===== src/rtl/vram_arbiter.sv =====
// Arbitrates the single-port CHIP-8 RAM between VGA scan-out (via a one-byte
// read cache) and the CPU load/store unit, with a bounded CPU wait.
module vram_arbiter #(
  parameter int ADDR_WIDTH = 12,
  parameter int DATA_WIDTH = 8,
  parameter int MAX_WAIT   = 16,
  parameter int CNT_WIDTH  = 5
) (
  input  logic                  clk,
  input  logic                  reset_n,
  input  logic                  vga_read,
  input  logic [ADDR_WIDTH-1:0] vga_addr,
  output logic [DATA_WIDTH-1:0] vga_data,
  output logic                  vga_valid,
  input  logic                  cpu_req,
  input  logic                  cpu_we,
  input  logic [ADDR_WIDTH-1:0] cpu_addr,
  input  logic [DATA_WIDTH-1:0] cpu_wdata,
  output logic [DATA_WIDTH-1:0] cpu_rdata,
  output logic                  cpu_ack,
  output logic                  mem_en,
  output logic                  mem_we,
  output logic [ADDR_WIDTH-1:0] mem_addr,
  output logic [DATA_WIDTH-1:0] mem_wdata,
  input  logic [DATA_WIDTH-1:0] mem_rdata
);

  typedef enum logic [1:0] {
    IDLE   = 2'd0,
    VGA_RD = 2'd1,
    CPU_RD = 2'd2,
    CPU_WR = 2'd3
  } state_t;

  localparam logic [CNT_WIDTH-1:0] MAX_CNT = CNT_WIDTH'(MAX_WAIT);

  state_t                 state_q, state_d;
  logic [ADDR_WIDTH-1:0]  pend_addr_q, pend_addr_d;
  logic                   cache_valid_q, cache_valid_d;
  logic [ADDR_WIDTH-1:0]  cache_addr_q, cache_addr_d;
  logic [DATA_WIDTH-1:0]  cache_data_q, cache_data_d;
  logic [CNT_WIDTH-1:0]   starve_q, starve_d;
  logic                   cpu_ack_q, cpu_ack_d;
  logic [DATA_WIDTH-1:0]  cpu_rdata_q, cpu_rdata_d;

  logic vga_hit;
  logic fill_in_flight;
  logic vga_miss;
  logic cpu_pend;
  logic force_cpu;
  logic grant_cpu;
  logic grant_vga;
  logic cpu_wr_grant;

  // A miss whose fill is already returning this cycle must not be re-issued.
  assign vga_hit        = vga_read & cache_valid_q & (cache_addr_q == vga_addr);
  assign fill_in_flight = (state_q == VGA_RD) & (pend_addr_q == vga_addr);
  assign vga_miss       = vga_read & ~vga_hit & ~fill_in_flight;
  assign cpu_pend       = cpu_req & ((state_q == IDLE) | (state_q == VGA_RD)) & ~cpu_ack_q;
  assign force_cpu      = vga_miss & cpu_pend & (starve_q == MAX_CNT);

  // Grants are suppressed while reset is held so the RAM sees no strobe.
  assign grant_cpu    = reset_n & cpu_pend & (force_cpu | ~vga_miss);
  assign grant_vga    = reset_n & vga_miss & ~force_cpu;
  assign cpu_wr_grant = grant_cpu & cpu_we;

  assign vga_valid = vga_hit;
  assign vga_data  = cache_data_q;
  assign cpu_ack   = cpu_ack_q;
  assign cpu_rdata = cpu_rdata_q;

  always_comb begin
    mem_en    = 1'b0;
    mem_we    = 1'b0;
    mem_addr  = '0;
    mem_wdata = '0;
    if (grant_vga) begin
      mem_en   = 1'b1;
      mem_addr = vga_addr;
    end else if (grant_cpu) begin
      mem_en    = 1'b1;
      mem_we    = cpu_we;
      mem_addr  = cpu_addr;
      mem_wdata = cpu_wdata;
    end
  end

  always_comb begin
    state_d       = IDLE;
    pend_addr_d   = pend_addr_q;
    cache_valid_d = cache_valid_q;
    cache_addr_d  = cache_addr_q;
    cache_data_d  = cache_data_q;
    starve_d      = starve_q;
    cpu_ack_d     = 1'b0;
    cpu_rdata_d   = cpu_rdata_q;

    if (grant_vga) begin
      state_d     = VGA_RD;
      pend_addr_d = vga_addr;
    end else if (grant_cpu) begin
      state_d = cpu_we ? CPU_WR : CPU_RD;
    end

    // A write landing on the byte being filled overrides the stale RAM data.
    if (state_q == VGA_RD) begin
      cache_valid_d = 1'b1;
      cache_addr_d  = pend_addr_q;
      if (cpu_wr_grant && (cpu_addr == pend_addr_q)) begin
        cache_data_d = cpu_wdata;
      end else begin
        cache_data_d = mem_rdata;
      end
    end else if (cpu_wr_grant && cache_valid_q && (cpu_addr == cache_addr_q)) begin
      cache_data_d = cpu_wdata;
    end

    if (state_q == CPU_RD) begin
      cpu_ack_d   = 1'b1;
      cpu_rdata_d = mem_rdata;
    end else if (cpu_wr_grant) begin
      cpu_ack_d = 1'b1;
    end

    if (!cpu_req || grant_cpu) begin
      starve_d = '0;
    end else if (cpu_pend && (starve_q != MAX_CNT)) begin
      starve_d = starve_q + CNT_WIDTH'(1);
    end
  end

  always_ff @(posedge clk) begin
    if (!reset_n) begin
      state_q       <= IDLE;
      pend_addr_q   <= '0;
      cache_valid_q <= 1'b0;
      cache_addr_q  <= '0;
      cache_data_q  <= '0;
      starve_q      <= '0;
      cpu_ack_q     <= 1'b0;
      cpu_rdata_q   <= '0;
    end else begin
      state_q       <= state_d;
      pend_addr_q   <= pend_addr_d;
      cache_valid_q <= cache_valid_d;
      cache_addr_q  <= cache_addr_d;
      cache_data_q  <= cache_data_d;
      starve_q      <= starve_d;
      cpu_ack_q     <= cpu_ack_d;
      cpu_rdata_q   <= cpu_rdata_d;
    end
  end

endmodule


===== config.mk =====
export PLATFORM = ihp-sg13g2
export DESIGN_NAME = vram_arbiter
export DESIGN_NICKNAME = d
export VERILOG_FILES = /design/src/rtl/vram_arbiter.sv
export SDC_FILE = /design/constraint.sdc
export NUM_CORES = 1
export LEC_CHECK = 0
export ABC_AREA = 1
export BUFFER_PORTS_ARGS = -buffer_cell sg13g2_buf_2
export CELL_PAD_IN_SITES_DETAIL_PLACEMENT = 1
export CELL_PAD_IN_SITES_GLOBAL_PLACEMENT = 1
export CORE_MARGIN = 35
export CORE_UTILIZATION = 37
export DETAILED_ROUTE_END_ITERATION = 6
export PLACE_DENSITY = 0.79
export SLEW_MARGIN = 20
export SYNTH_ARGS = -nofsm -noshare
export SYNTH_HDL_FRONTEND = slang
export SYNTH_SLANG_ARGS = --single-unit

===== constraint.sdc =====
create_clock -name clk -period 2.61 [get_ports clk]
set_input_delay 0.1305 -clock clk [delete_from_list [all_inputs] [get_ports clk]]
set_output_delay 0.1305 -clock clk [all_outputs]
set_load 0.01 [all_outputs]

==> impl_metrics.env, run 1 <==
export IMPL_io_pins=85
export IMPL_synth_cell_types=26
export IMPL_track_usage_pct=5.65
export IMPL_synth_seq_cells=49
export IMPL_fin_nets=630
export IMPL_clk_pin_slew_ns=0.06
export IMPL_p_sw_share_pct=21.6
export IMPL_cts_resized=0
export IMPL_cts_tree="done"
export IMPL_finalSetupViolations=0
export IMPL_first_pass_iters=4
export IMPL_ctsHtreeMaxLevel=3
export IMPL_seq_area_sq_um=2400
export IMPL_yosys_warnings=1
export IMPL_ir_drop_v=0.00559
export IMPL_finalSetupTns_ns=0
export IMPL_wl_mm=15.6
export IMPL_fp_dieH_um=193
export IMPL_core_sq_um=14300
export IMPL_hold_buffers=0
export IMPL_die_x_um=193
export IMPL_hold_path_class="in -> reg"
export IMPL_area_growth_pct=23.2
export IMPL_syn_cell_area_sq_um=5560
export IMPL_cpMostUsedCell="nor2_1"
export IMPL_layout_common_cells="84 x buf_2, 81 x inv_1, 80 x nand2_1"
export IMPL_cts_root_buf="buf_4"
export IMPL_grt_pass1_wl_mm=23.2
export IMPL_synth_seq_area_share_pct=43.2
export IMPL_maxCapViolations=0
export IMPL_drv_fanout=0
export IMPL_fill_cells=1123
export IMPL_cp_start_kind="register"
export IMPL_design_die_area_sq_um=37100
export IMPL_final_common_cell="buf_2"
export IMPL_drt_iter0_drc=114
export IMPL_syn_avg_cell_area_sq_um=12.7
export IMPL_power_leakage_nw=424
export IMPL_drv_slew=0
export IMPL_critPathMaxStageDelay_ns=0.27
export IMPL_start_util_pct=38.8
export IMPL_place_port_buffers=84
export IMPL_ant_nets=0
export IMPL_pwr_share_comb_pct=14.4
export IMPL_place_inst=574
export IMPL_crit_fanout=7
export IMPL_min_from="mem_rdata[5]"
export IMPL_grt_pass1_vias=3291
export IMPL_final_cells=590
export IMPL_vias=3083
export IMPL_syn_instance_count=437
export IMPL_place_gp_congestion=0.539
export IMPL_status="completed"
export IMPL_rsz0062_at_grt="no"
export IMPL_cts_setup_buffers=0
export IMPL_worstMarginPinSlew_ns=0.313
export IMPL_fmax_mhz=504
export IMPL_grt_max_degree=9
export IMPL_post_route_util_pct=47.8
export IMPL_cp_data_arrival_time_ns=1.85
export IMPL_worstPathRequired_ns=2.48
export IMPL_num_antenna_cells=0
export IMPL_post_route_period_util_pct=76.0
export IMPL_critPathKind="reg -> out"
export IMPL_r2r_start="cache_addr_q[2]"
export IMPL_cts_max_path_buffers=2
export IMPL_holdWs_ns=0.0640
export IMPL_dp_hpwl_mm=13.4
export IMPL_path_cells="inv_1 > nor2_1 > nor2_1 > nand2_1 > nor2_1 > nand2_1 > nor2_1 > nor2b_1 > nand2_2 > nor2_1 > buf_1 > nand2_1 > o21ai_1 > buf_2"
export IMPL_powerDensity_nw_per_um2=240
export IMPL_finalHoldViolCount=0
export IMPL_drive_gt1_share_pct=16.8
export IMPL_viasPerCell=5.23
export IMPL_net_switching_power_w=0.000356
export IMPL_clock_sinks=49
export IMPL_antenna_found_initial=0
export IMPL_seq_power_share_pct=65.9
export IMPL_insertion_delay_ns=0.25
export IMPL_rows=31
export IMPL_wire_per_inst_um=26.5
export IMPL_slew_headroom_pct=87.5
export IMPL_internal_power_w=0.00129
export IMPL_drc=0
export IMPL_grt_ovfl_total=0
export IMPL_fin_skew_ns=0.0159
export IMPL_end_kind="primary output"
export IMPL_critPathLaunch="pend_addr_q[7]"
export IMPL_n_tap_cell=0
export IMPL_finalWorstPathRequiredPeriod_ns=1.98
export IMPL_slowest_stage="nor2_1"
export IMPL_clkPwrFrac_pct=19.6
export IMPL_cts_inserted_buffers=9
export IMPL_multi_input_area_sq_um=2630
==> metal layers <==
layer,wire length [um],global-route usage (%),vias up
Metal2,8570,14.1,1361
Metal1,-,-,1672
Metal3,6810,8.98,48
Metal4,263,0,2
Metal5,1,0,-
==> power groups by stage <==
stage | combinational [W] | clock (W) | sequential (W)
floorplan | 0.000133 | 0 | 0.00110
global placement | 0.000233 | 0 | 0.00110
detailed placement | 0.000238 | 0 | 0.00110
CTS | 0.000239 | 0.000335 | 0.00109
global route | 0.000268 | 0.000364 | 0.00109
finish | 0.000238 | 0.000323 | 0.00109
==> worst max-delay path, delay by kind of cell (launching register included) <==
kind / cells / cell delay (ns)
DFF: 1 / 0.24
buffers and inverters: 3 / 0.44
AOI/OAI and AO/OA: 1 / 0.07
and+or+nand+nor: 10 / 0.84
==> registers in the layout (all words and copies together), names as in the netlist <==
signal	flops
vga_data	8
cpu_ack	1
pend_addr_q	12
starve_q	5
cache_valid_q	1
cache_addr_q	12
cpu_rdata	8
state_q	2
==> through the flow <==
| stage | cell area (sq um) | setup slack [ns] | total power (W) |
|---|---|---|---|
| 2_1_floorplan | 5910 | 1.45 | 0.00123 |
| 3_3_place_gp | 6680 | 0.944 | 0.00133 |
| 6_report | 6850 | 0.627 | 0.00165 |
| 3_5_place_dp | 6680 | 0.915 | 0.00134 |
| 5_1_grt | 6850 | 0.430 | 0.00172 |
| 4_1_cts | 6850 | 0.622 | 0.00166 |
==> final cells by class <==
| class | count | area share (%) |
|---|---|---|
| Tie cell | 49 | 5.19 |
| Clock buffer | 9 | 1.91 |
| Multi-Input combinational cell | 299 | 38.3 |
| Sequential cell | 49 | 35.0 |
| Clock inverter | 7 | 0.556 |
| Timing Repair Buffer | 102 | 13.0 |
| Inverter | 75 | 5.98 |
==> synth_stat cells <==
| cell | number | area share [%] |
|---|---|---|
| nand2_1 | 80 | 10 |
| inv_1 | 74 | 7.2 |
| o21ai_1 | 57 | 9.3 |
| nor2_1 | 52 | 6.8 |
| dfrbpq_1 | 49 | 43 |
| a21oi_1 | 31 | 5.1 |
| nand3_1 | 17 | 2.8 |
| xnor2_1 | 13 | 3.4 |
| buf_1 | 10 | 1.3 |
| nor3_1 | 10 | 1.6 |
| xor2_1 | 9 | 2.3 |
| nor2b_1 | 6 | 0.98 |
| nand2b_1 | 5 | 0.82 |
| a22oi_1 | 4 | 0.78 |
| nand2_2 | 4 | 0.78 |
| nand4_1 | 4 | 0.78 |
| nor4_1 | 3 | 0.59 |
| and2_1 | 1 | 0.16 |
| and3_1 | 1 | 0.23 |
| buf_2 | 1 | 0.16 |
| buf_4 | 1 | 0.26 |
| buf_8 | 1 | 0.42 |
| inv_2 | 1 | 0.13 |
| nor2_2 | 1 | 0.20 |
| or2_1 | 1 | 0.16 |
| tiehi | 1 | 0.13 |
==> final timing paths <==
kind                       end  slack [ns]  depth (start not counted)
setup / recovery   mem_addr[7]        0.63                         14
hold / removal    cpu_rdata[5]        0.06                          3
setup reg to reg   vga_data[1]        0.93                         12
hold reg to reg    starve_q[0]        0.32                          2
==> kinds of logic (layout without fill, tap and decap cells) <==
| group | Yosys count | after routing | synth area share, % |
|---|---|---|---|
| other | 1 | 49 | 0.130 |
| flip-flops | 49 | 49 | 43.2 |
| XOR/XNOR | 22 | 22 | 5.74 |
| buffers and inverters | 88 | 193 | 9.52 |
| AO/OA/AOI/OAI | 92 | 92 | 15.1 |
| AND/OR/NAND/NOR | 185 | 185 | 26.3 |
No activity file was read; power rests on OpenSTA's default activity.
==> run 2, diff against run 1 <==
- ABC_AREA: 1 -> 0
- PLACE_DENSITY: 0.79 -> 0.77
- clock period: 2.61 -> 2 ns (I/O delays scaled with it)
==> impl_metrics.env, run 2 <==
export IMPL_layout_common_cells="85 x buf_2, 64 x nand2_1, 50 x a21oi_1"
export IMPL_drt_iter0_drc=94
export IMPL_cts_root_buf="buf_4"
export IMPL_ctsHtreeMaxLevel=3
export IMPL_cts_max_path_buffers=2
export IMPL_hold_end="vga_data[7]"
export IMPL_synth_top_area_cell="dfrbpq_1"
export IMPL_start_util_pct=38.9
export IMPL_n_tap_cell=0
export IMPL_internal_power_w=0.00166
export IMPL_critPathMaxStageDelay_ns=0.22
export IMPL_r2r_slack_ns=0.44
export IMPL_hold_depth=3
export IMPL_status="completed"
export IMPL_syn_instance_count=378
export IMPL_p_sw_share_pct=20.7
export IMPL_rows=31
export IMPL_power_leakage_nw=436
export IMPL_synth_top_cells_by_count="64 x nand2_1, 50 x a21oi_1, 49 x dfrbpq_1, 35 x xor2_1, 32 x o21ai_1"
export IMPL_crit_fanout=7
export IMPL_yosys_most_used_dff="dfrbpq_1"
export IMPL_synth_seq_area_share_pct=42.9
export IMPL_synthTopCellsByArea="dfrbpq_1 43%, xor2_1 9.1%, nand2_1 8.3%"
export IMPL_hold_buffers=0
export IMPL_seq_power_share_pct=66.5
export IMPL_synth_cell_types=29
export IMPL_grt_pass1_wl_mm=23.5
export IMPL_ir_drop_v=0.00388
export IMPL_cts_tree="done"
export IMPL_core_sq_um=14400
export IMPL_antenna_found_initial=0
export IMPL_syn_cell_area_sq_um=5600
export IMPL_first_pass_iters=4
export IMPL_io_pins=85
export IMPL_fmax_mhz=541
export IMPL_track_usage_pct=5.67
export IMPL_r2r_start="pend_addr_q[2]"
export IMPL_rsz0062_at_grt="no"
export IMPL_ant_nets=0
export IMPL_slew_headroom_pct=87.5
export IMPL_slowest_stage="dfrbpq_1"
export IMPL_yosysTopAreaCellShare_pct=42.9
export IMPL_grt_ovfl_total=0
export IMPL_stdcell_area_sq_um=6990
export IMPL_area_growth_pct=24.8
export IMPL_clk_pin_slew_ns=0.05
export IMPL_pwr_share_comb_pct=13.6
export IMPL_place_gp_congestion=0.521
export IMPL_grt_max_degree=9
export IMPL_finalSetupViolations=0
export IMPL_placed_cell_area_sq_um=6770
export IMPL_top_regs="cache_addr_q (12), pend_addr_q (12)"
export IMPL_clock_sinks=49
export IMPL_num_antenna_cells=0
export IMPL_grt_pass1_vias=3226
export IMPL_syn_avg_cell_area_sq_um=14.8
export IMPL_final_common_cell="buf_2"
export IMPL_yosys_warnings=1
export IMPL_finalHoldViolCount=0
export IMPL_fin_skew_ns=0.00678
export IMPL_cp_data_arrival_time_ns=1.75
export IMPL_wl_mm=16.2
export IMPL_drv_fanout=0
export IMPL_cts_inserted_buffers=9
export IMPL_critPathKind="reg -> out"
export IMPL_min_from="cpu_wdata[7]"
export IMPL_dp_hpwl_mm=13.5
export IMPL_path_cells="xor2_1 > nor4_1 > nand4_1 > and3_2 > buf_1 > buf_1 > nand2_1 > a21oi_1 > buf_2"
export IMPL_drc=0
export IMPL_wire_per_inst_um=29.8
export IMPL_net_switching_power_w=0.000431
export IMPL_cp_start_kind="register"
export IMPL_end_kind="primary output"
export IMPL_worstPathRequired_ns=1.90
export IMPL_synth_seq_cells=49
export IMPL_worstMarginPinSlew_ns=0.313
export IMPL_vias=3060
export IMPL_design_die_area_sq_um=37200
export IMPL_place_port_buffers=84
export IMPL_cpMostUsedCell="buf_1"
export IMPL_viasPerCell=5.64
export IMPL_die_x_um=193
export IMPL_maxCapViolations=0
export IMPL_drv_slew=0
export IMPL_finalSetupTns_ns=0
export IMPL_powerDensity_nw_per_um2=299
export IMPL_drive_gt1_share_pct=18.2
export IMPL_fp_dieH_um=193
export IMPL_post_route_period_util_pct=92.5
export IMPL_rr_worst_depth=8
export IMPL_fin_nets=583
export IMPL_finalWorstPathRequiredPeriod_ns=1.85
export IMPL_reg2reg_to="vga_data[6]"
export IMPL_yosysMostFrequentCell="nand2_1"
export IMPL_hold_path_class="in -> reg"
export IMPL_clkPwrFrac_pct=19.9
export IMPL_insertion_delay_ns=0.24
run 2: cell types whose count changed after synthesis, moves of 7 or more:
cell	before	now
and2_1	1	11
nand2b_1	5	17
inv_1	74	13
nor2_1	52	7
buf_1	10	17
xor2_1	9	35
nand2_1	80	64
a221oi_1	0	7
o21ai_1	57	32
a21oi_1	31	50
run 2: kinds of logic after synthesis:
logic type | share of synthesized area (%)
compound gates | 15.5
xor+xnor | 13.0
buf+inv | 4.38
flops | 42.9
mux | 0.324
other cells | 0.130
simple gates | 23.8
run 2: worst max-delay path by stage:
stage | from | endpoint | slack [ns] | cells past startpoint
6_report | pend_addr_q[2] | mem_addr[3] | 0.15 | 9
5_1_grt | pend_addr_q[2] | mem_addr[7] | 0.02 | 9
2_1_floorplan | pend_addr_q[5] | vga_data[0] | 0.80 | 7
4_1_cts | cache_addr_q[9] | mem_addr[3] | 0.04 | 9
3_5_place_dp | cache_addr_q[8] | mem_addr[3] | 0.33 | 9
3_3_place_gp | cache_addr_q[9] | pend_addr_q[7] | 0.35 | 8
run 2: final cells by class:
type | count | area, sq um
inverters | 13 | 70.8
fillers | 1064 | 7410
flip-flops and latches | 49 | 2400
clock buffers | 9 | 131
multi-input cells | 293 | 2940
repair buffers | 123 | 1050
tie cells | 49 | 356
clock inverters | 7 | 38.1
run 2: stage by stage:
step / worst slack, ns / hold slack, ns / util, % / instances / total power, W
final: 0.151 / 0.0379 / 48.5 / 543 / 0.00209
after global routing: 0.0200 / 0.0200 / 48.5 / 543 / 0.00217
after CTS: 0.0395 / 0.0341 / 48.2 / 537 / 0.00209
after detailed placement: 0.331 / 0.292 / 47.0 / 521 / 0.00169
after global placement: 0.349 / 0.289 / 47.0 / 521 / 0.00168
after floorplan: 0.797 / 0.206 / - / 426 / 0.00156
run 2: worst max-delay path, delay by kind of cell, from the launching register on:
family | cells | cell delay, ns
AO/OA/AOI/OAI | 1 | 0.07
XOR/XNOR | 1 | 0.13
buffers and inverters | 3 | 0.42
flip-flops | 1 | 0.22
AND/OR/NAND/NOR | 4 | 0.67
run 2: routing by layer:
metal | vias to the layer above | routed length [um] | GRT usage, %
Metal1 | 1602 | - | -
Metal5 | - | 0 | 0
Metal2 | 1414 | 9470 | 14.7
Metal3 | 44 | 6480 | 8.60
Metal4 | 0 | 217 | 0
run 2: power groups by stage:
stage | sequential, W | combinational, W | clock (W)
global placement | 0.00141 | 0.000273 | 0
CTS | 0.00139 | 0.000282 | 0.000422
floorplan | 0.00140 | 0.000152 | 0
global route | 0.00139 | 0.000314 | 0.000466
detailed placement | 0.00141 | 0.000279 | 0
finish | 0.00139 | 0.000283 | 0.000416
run 2: what timing repair did:
item	CTS	global route
gates resized for setup	0	1
setup buffers	0	6
setup endpoints to repair	0	18
hold endpoints to repair	0	0
==> run 3, diff against run 2 <==
- CORE_UTILIZATION: 37 -> 28
- PLACE_DENSITY: 0.77 -> 0.62
==> impl_metrics.env, run 3 (synthesis results as in run 2) <==
export IMPL_io_pins=85
export IMPL_rsz0062_at_grt="no"
export IMPL_top_regs="cache_addr_q (12), pend_addr_q (12)"
export IMPL_cts_root_buf="buf_8"
export IMPL_finalWorstPathRequiredPeriod_ns=1.84
export IMPL_drv_slew=0
export IMPL_fill_cells=1436
export IMPL_status="completed"
export IMPL_drv_fanout=0
export IMPL_cp_start_kind="register"
export IMPL_finalHoldViolCount=0
export IMPL_place_port_buffers=84
export IMPL_vias=3029
export IMPL_critPathMaxStageDelay_ns=0.22
export IMPL_top_layer_used="Metal4"
export IMPL_num_antenna_cells=0
export IMPL_r2r_start="cache_addr_q[9]"
export IMPL_dp_hpwl_mm=13.9
export IMPL_cp_data_arrival_time_ns=1.74
export IMPL_finalSetupViolations=0
export IMPL_wl_metal2_mm=9.53
export IMPL_wl_metal4_um=154
export IMPL_n_tap_cell=0
export IMPL_post_route_util_pct=36.5
export IMPL_place_gp_congestion=0.489
export IMPL_hold_buffers=0
export IMPL_wl_mm=16.4
export IMPL_cpMostUsedCell="buf_2"
export IMPL_path_cells="xor2_1 > nor4_2 > nand4_1 > and3_2 > buf_2 > buf_1 > nand2_1 > a21oi_1 > buf_2"
export IMPL_grt_pass1_wl_mm=24.1
export IMPL_cts_tree="done"
export IMPL_slew_headroom_pct=87.0
export IMPL_post_route_period_util_pct=91.8
export IMPL_hold_path_class="in -> reg"
export IMPL_antenna_found_initial=0
export IMPL_power_leakage_nw=736
export IMPL_viasPerCell=5.66
export IMPL_drt_iter0_drc=167
export IMPL_clock_sinks=49
export IMPL_fin_skew_ns=0.00467
export IMPL_grt_max_degree=9
export IMPL_end_kind="primary output"
export IMPL_layout_common_cells="85 x buf_2, 64 x nand2_1, 50 x a21oi_1"
export IMPL_drive_gt1_share_pct=18.5
export IMPL_ctsHtreeMaxLevel=3
export IMPL_area_growth_pct=25.3
export IMPL_cts_max_path_buffers=2
export IMPL_slowest_stage="nand4_1"
export IMPL_crit_fanout=8
export IMPL_cts_inserted_buffers=9
export IMPL_wire_per_inst_um=30.7
export IMPL_drc=0
export IMPL_min_from="cpu_wdata[0]"
export IMPL_insertion_delay_ns=0.18
export IMPL_fp_dieH_um=211
export IMPL_worstPathRequired_ns=1.90
export IMPL_fmax_mhz=545
export IMPL_metal3WireLength_mm=6.73
export IMPL_maxCapViolations=0
export IMPL_track_usage_pct=4.82
export IMPL_core_sq_um=19200
export IMPL_finalSetupTns_ns=0
export IMPL_grt_ovfl_total=0
export IMPL_design_die_area_sq_um=44700
export IMPL_rows=36
export IMPL_worstMarginPinSlew_ns=0.326
export IMPL_ir_drop_v=0.00395
export IMPL_ant_nets=0
export IMPL_critPathKind="reg -> out"
export IMPL_critPathLaunch="cache_addr_q[9]"
export IMPL_powerDensity_nw_per_um2=327
export IMPL_fin_nets=575
export IMPL_die_x_um=211
export IMPL_first_pass_iters=4
export IMPL_clk_pin_slew_ns=0.03
export IMPL_grt_pass1_vias=3274
export IMPL_start_util_pct=29.1
export IMPL_final_common_cell="buf_2"
==> run 3: cell count changes in the layout (fill, tap and decap cells not counted), sizes merged <==
cell,previous run,this run
buf,132,124
==> run 3: stage by stage <==
step / std cells / hold WS, ns / power [W] / instance area [sq um] / setup WS (ns)
after floorplan: 426 / 0.206 / 0.00156 / 5950 / 0.797
after global placement: 519 / 0.290 / 0.00169 / 6760 / 0.471
after detailed placement: 519 / 0.291 / 0.00169 / 6760 / 0.319
after CTS: 535 / 0.0919 / 0.00231 / 7010 / 0.110
after global routing: 535 / 0.0954 / 0.00238 / 7010 / 0.0503
final: 535 / 0.107 / 0.00230 / 7010 / 0.164
==> run 3: where the power goes <==
group	internal [W]	total [W]	switching (W)
clock	0.000342	0.000620	0.000277
combinational	0.000113	0.000280	0.000167
sequential	0.00137	0.00140	0.0000245
total	0.00183	0.00230	0.000468
==> run 3: final timing paths <==
kind / depth (start not counted) / to / slack [ns]
worst max-delay path: 9 / mem_addr[3] / 0.16
worst min-delay path: 3 / vga_data[0] / 0.11
worst max register to register: 8 / pend_addr_q[2] / 0.37
worst min register to register: 2 / cpu_rdata[1] / 0.31
==> run 3: timing repair <==
item | CTS | global route
endpoints found under the setup margin | 0 | 2
gates resized for setup | 0 | 1
setup buffers | 0 | 0
==> run 3: layer usage <==
metal | vias up | global-route usage [%]
Metal1 | 1589 | -
Metal2 | 1402 | 12.3
Metal3 | 38 | 7.43
Metal4 | 0 | 0
Metal5 | - | 0
==> run 3: cell type report <==
class	instances	area [sq um]	share of cell area, %
Multi-Input combinational cell	293	2940	42.0
Sequential cell	49	2400	34.2
Timing Repair Buffer	115	989	14.1
Tie cell	49	356	5.07
Clock buffer	9	212	3.03
Inverter	13	70.8	1.01
Clock inverter	7	38.1	0.543
==> run 3: worst max-delay path: cells and delay by family (launching register included) <==
kind	cells	cell delay (ns)
xor+xnor	1	0.13
simple gates	4	0.71
flops	1	0.21
compound gates	1	0.08
buf+inv	3	0.41
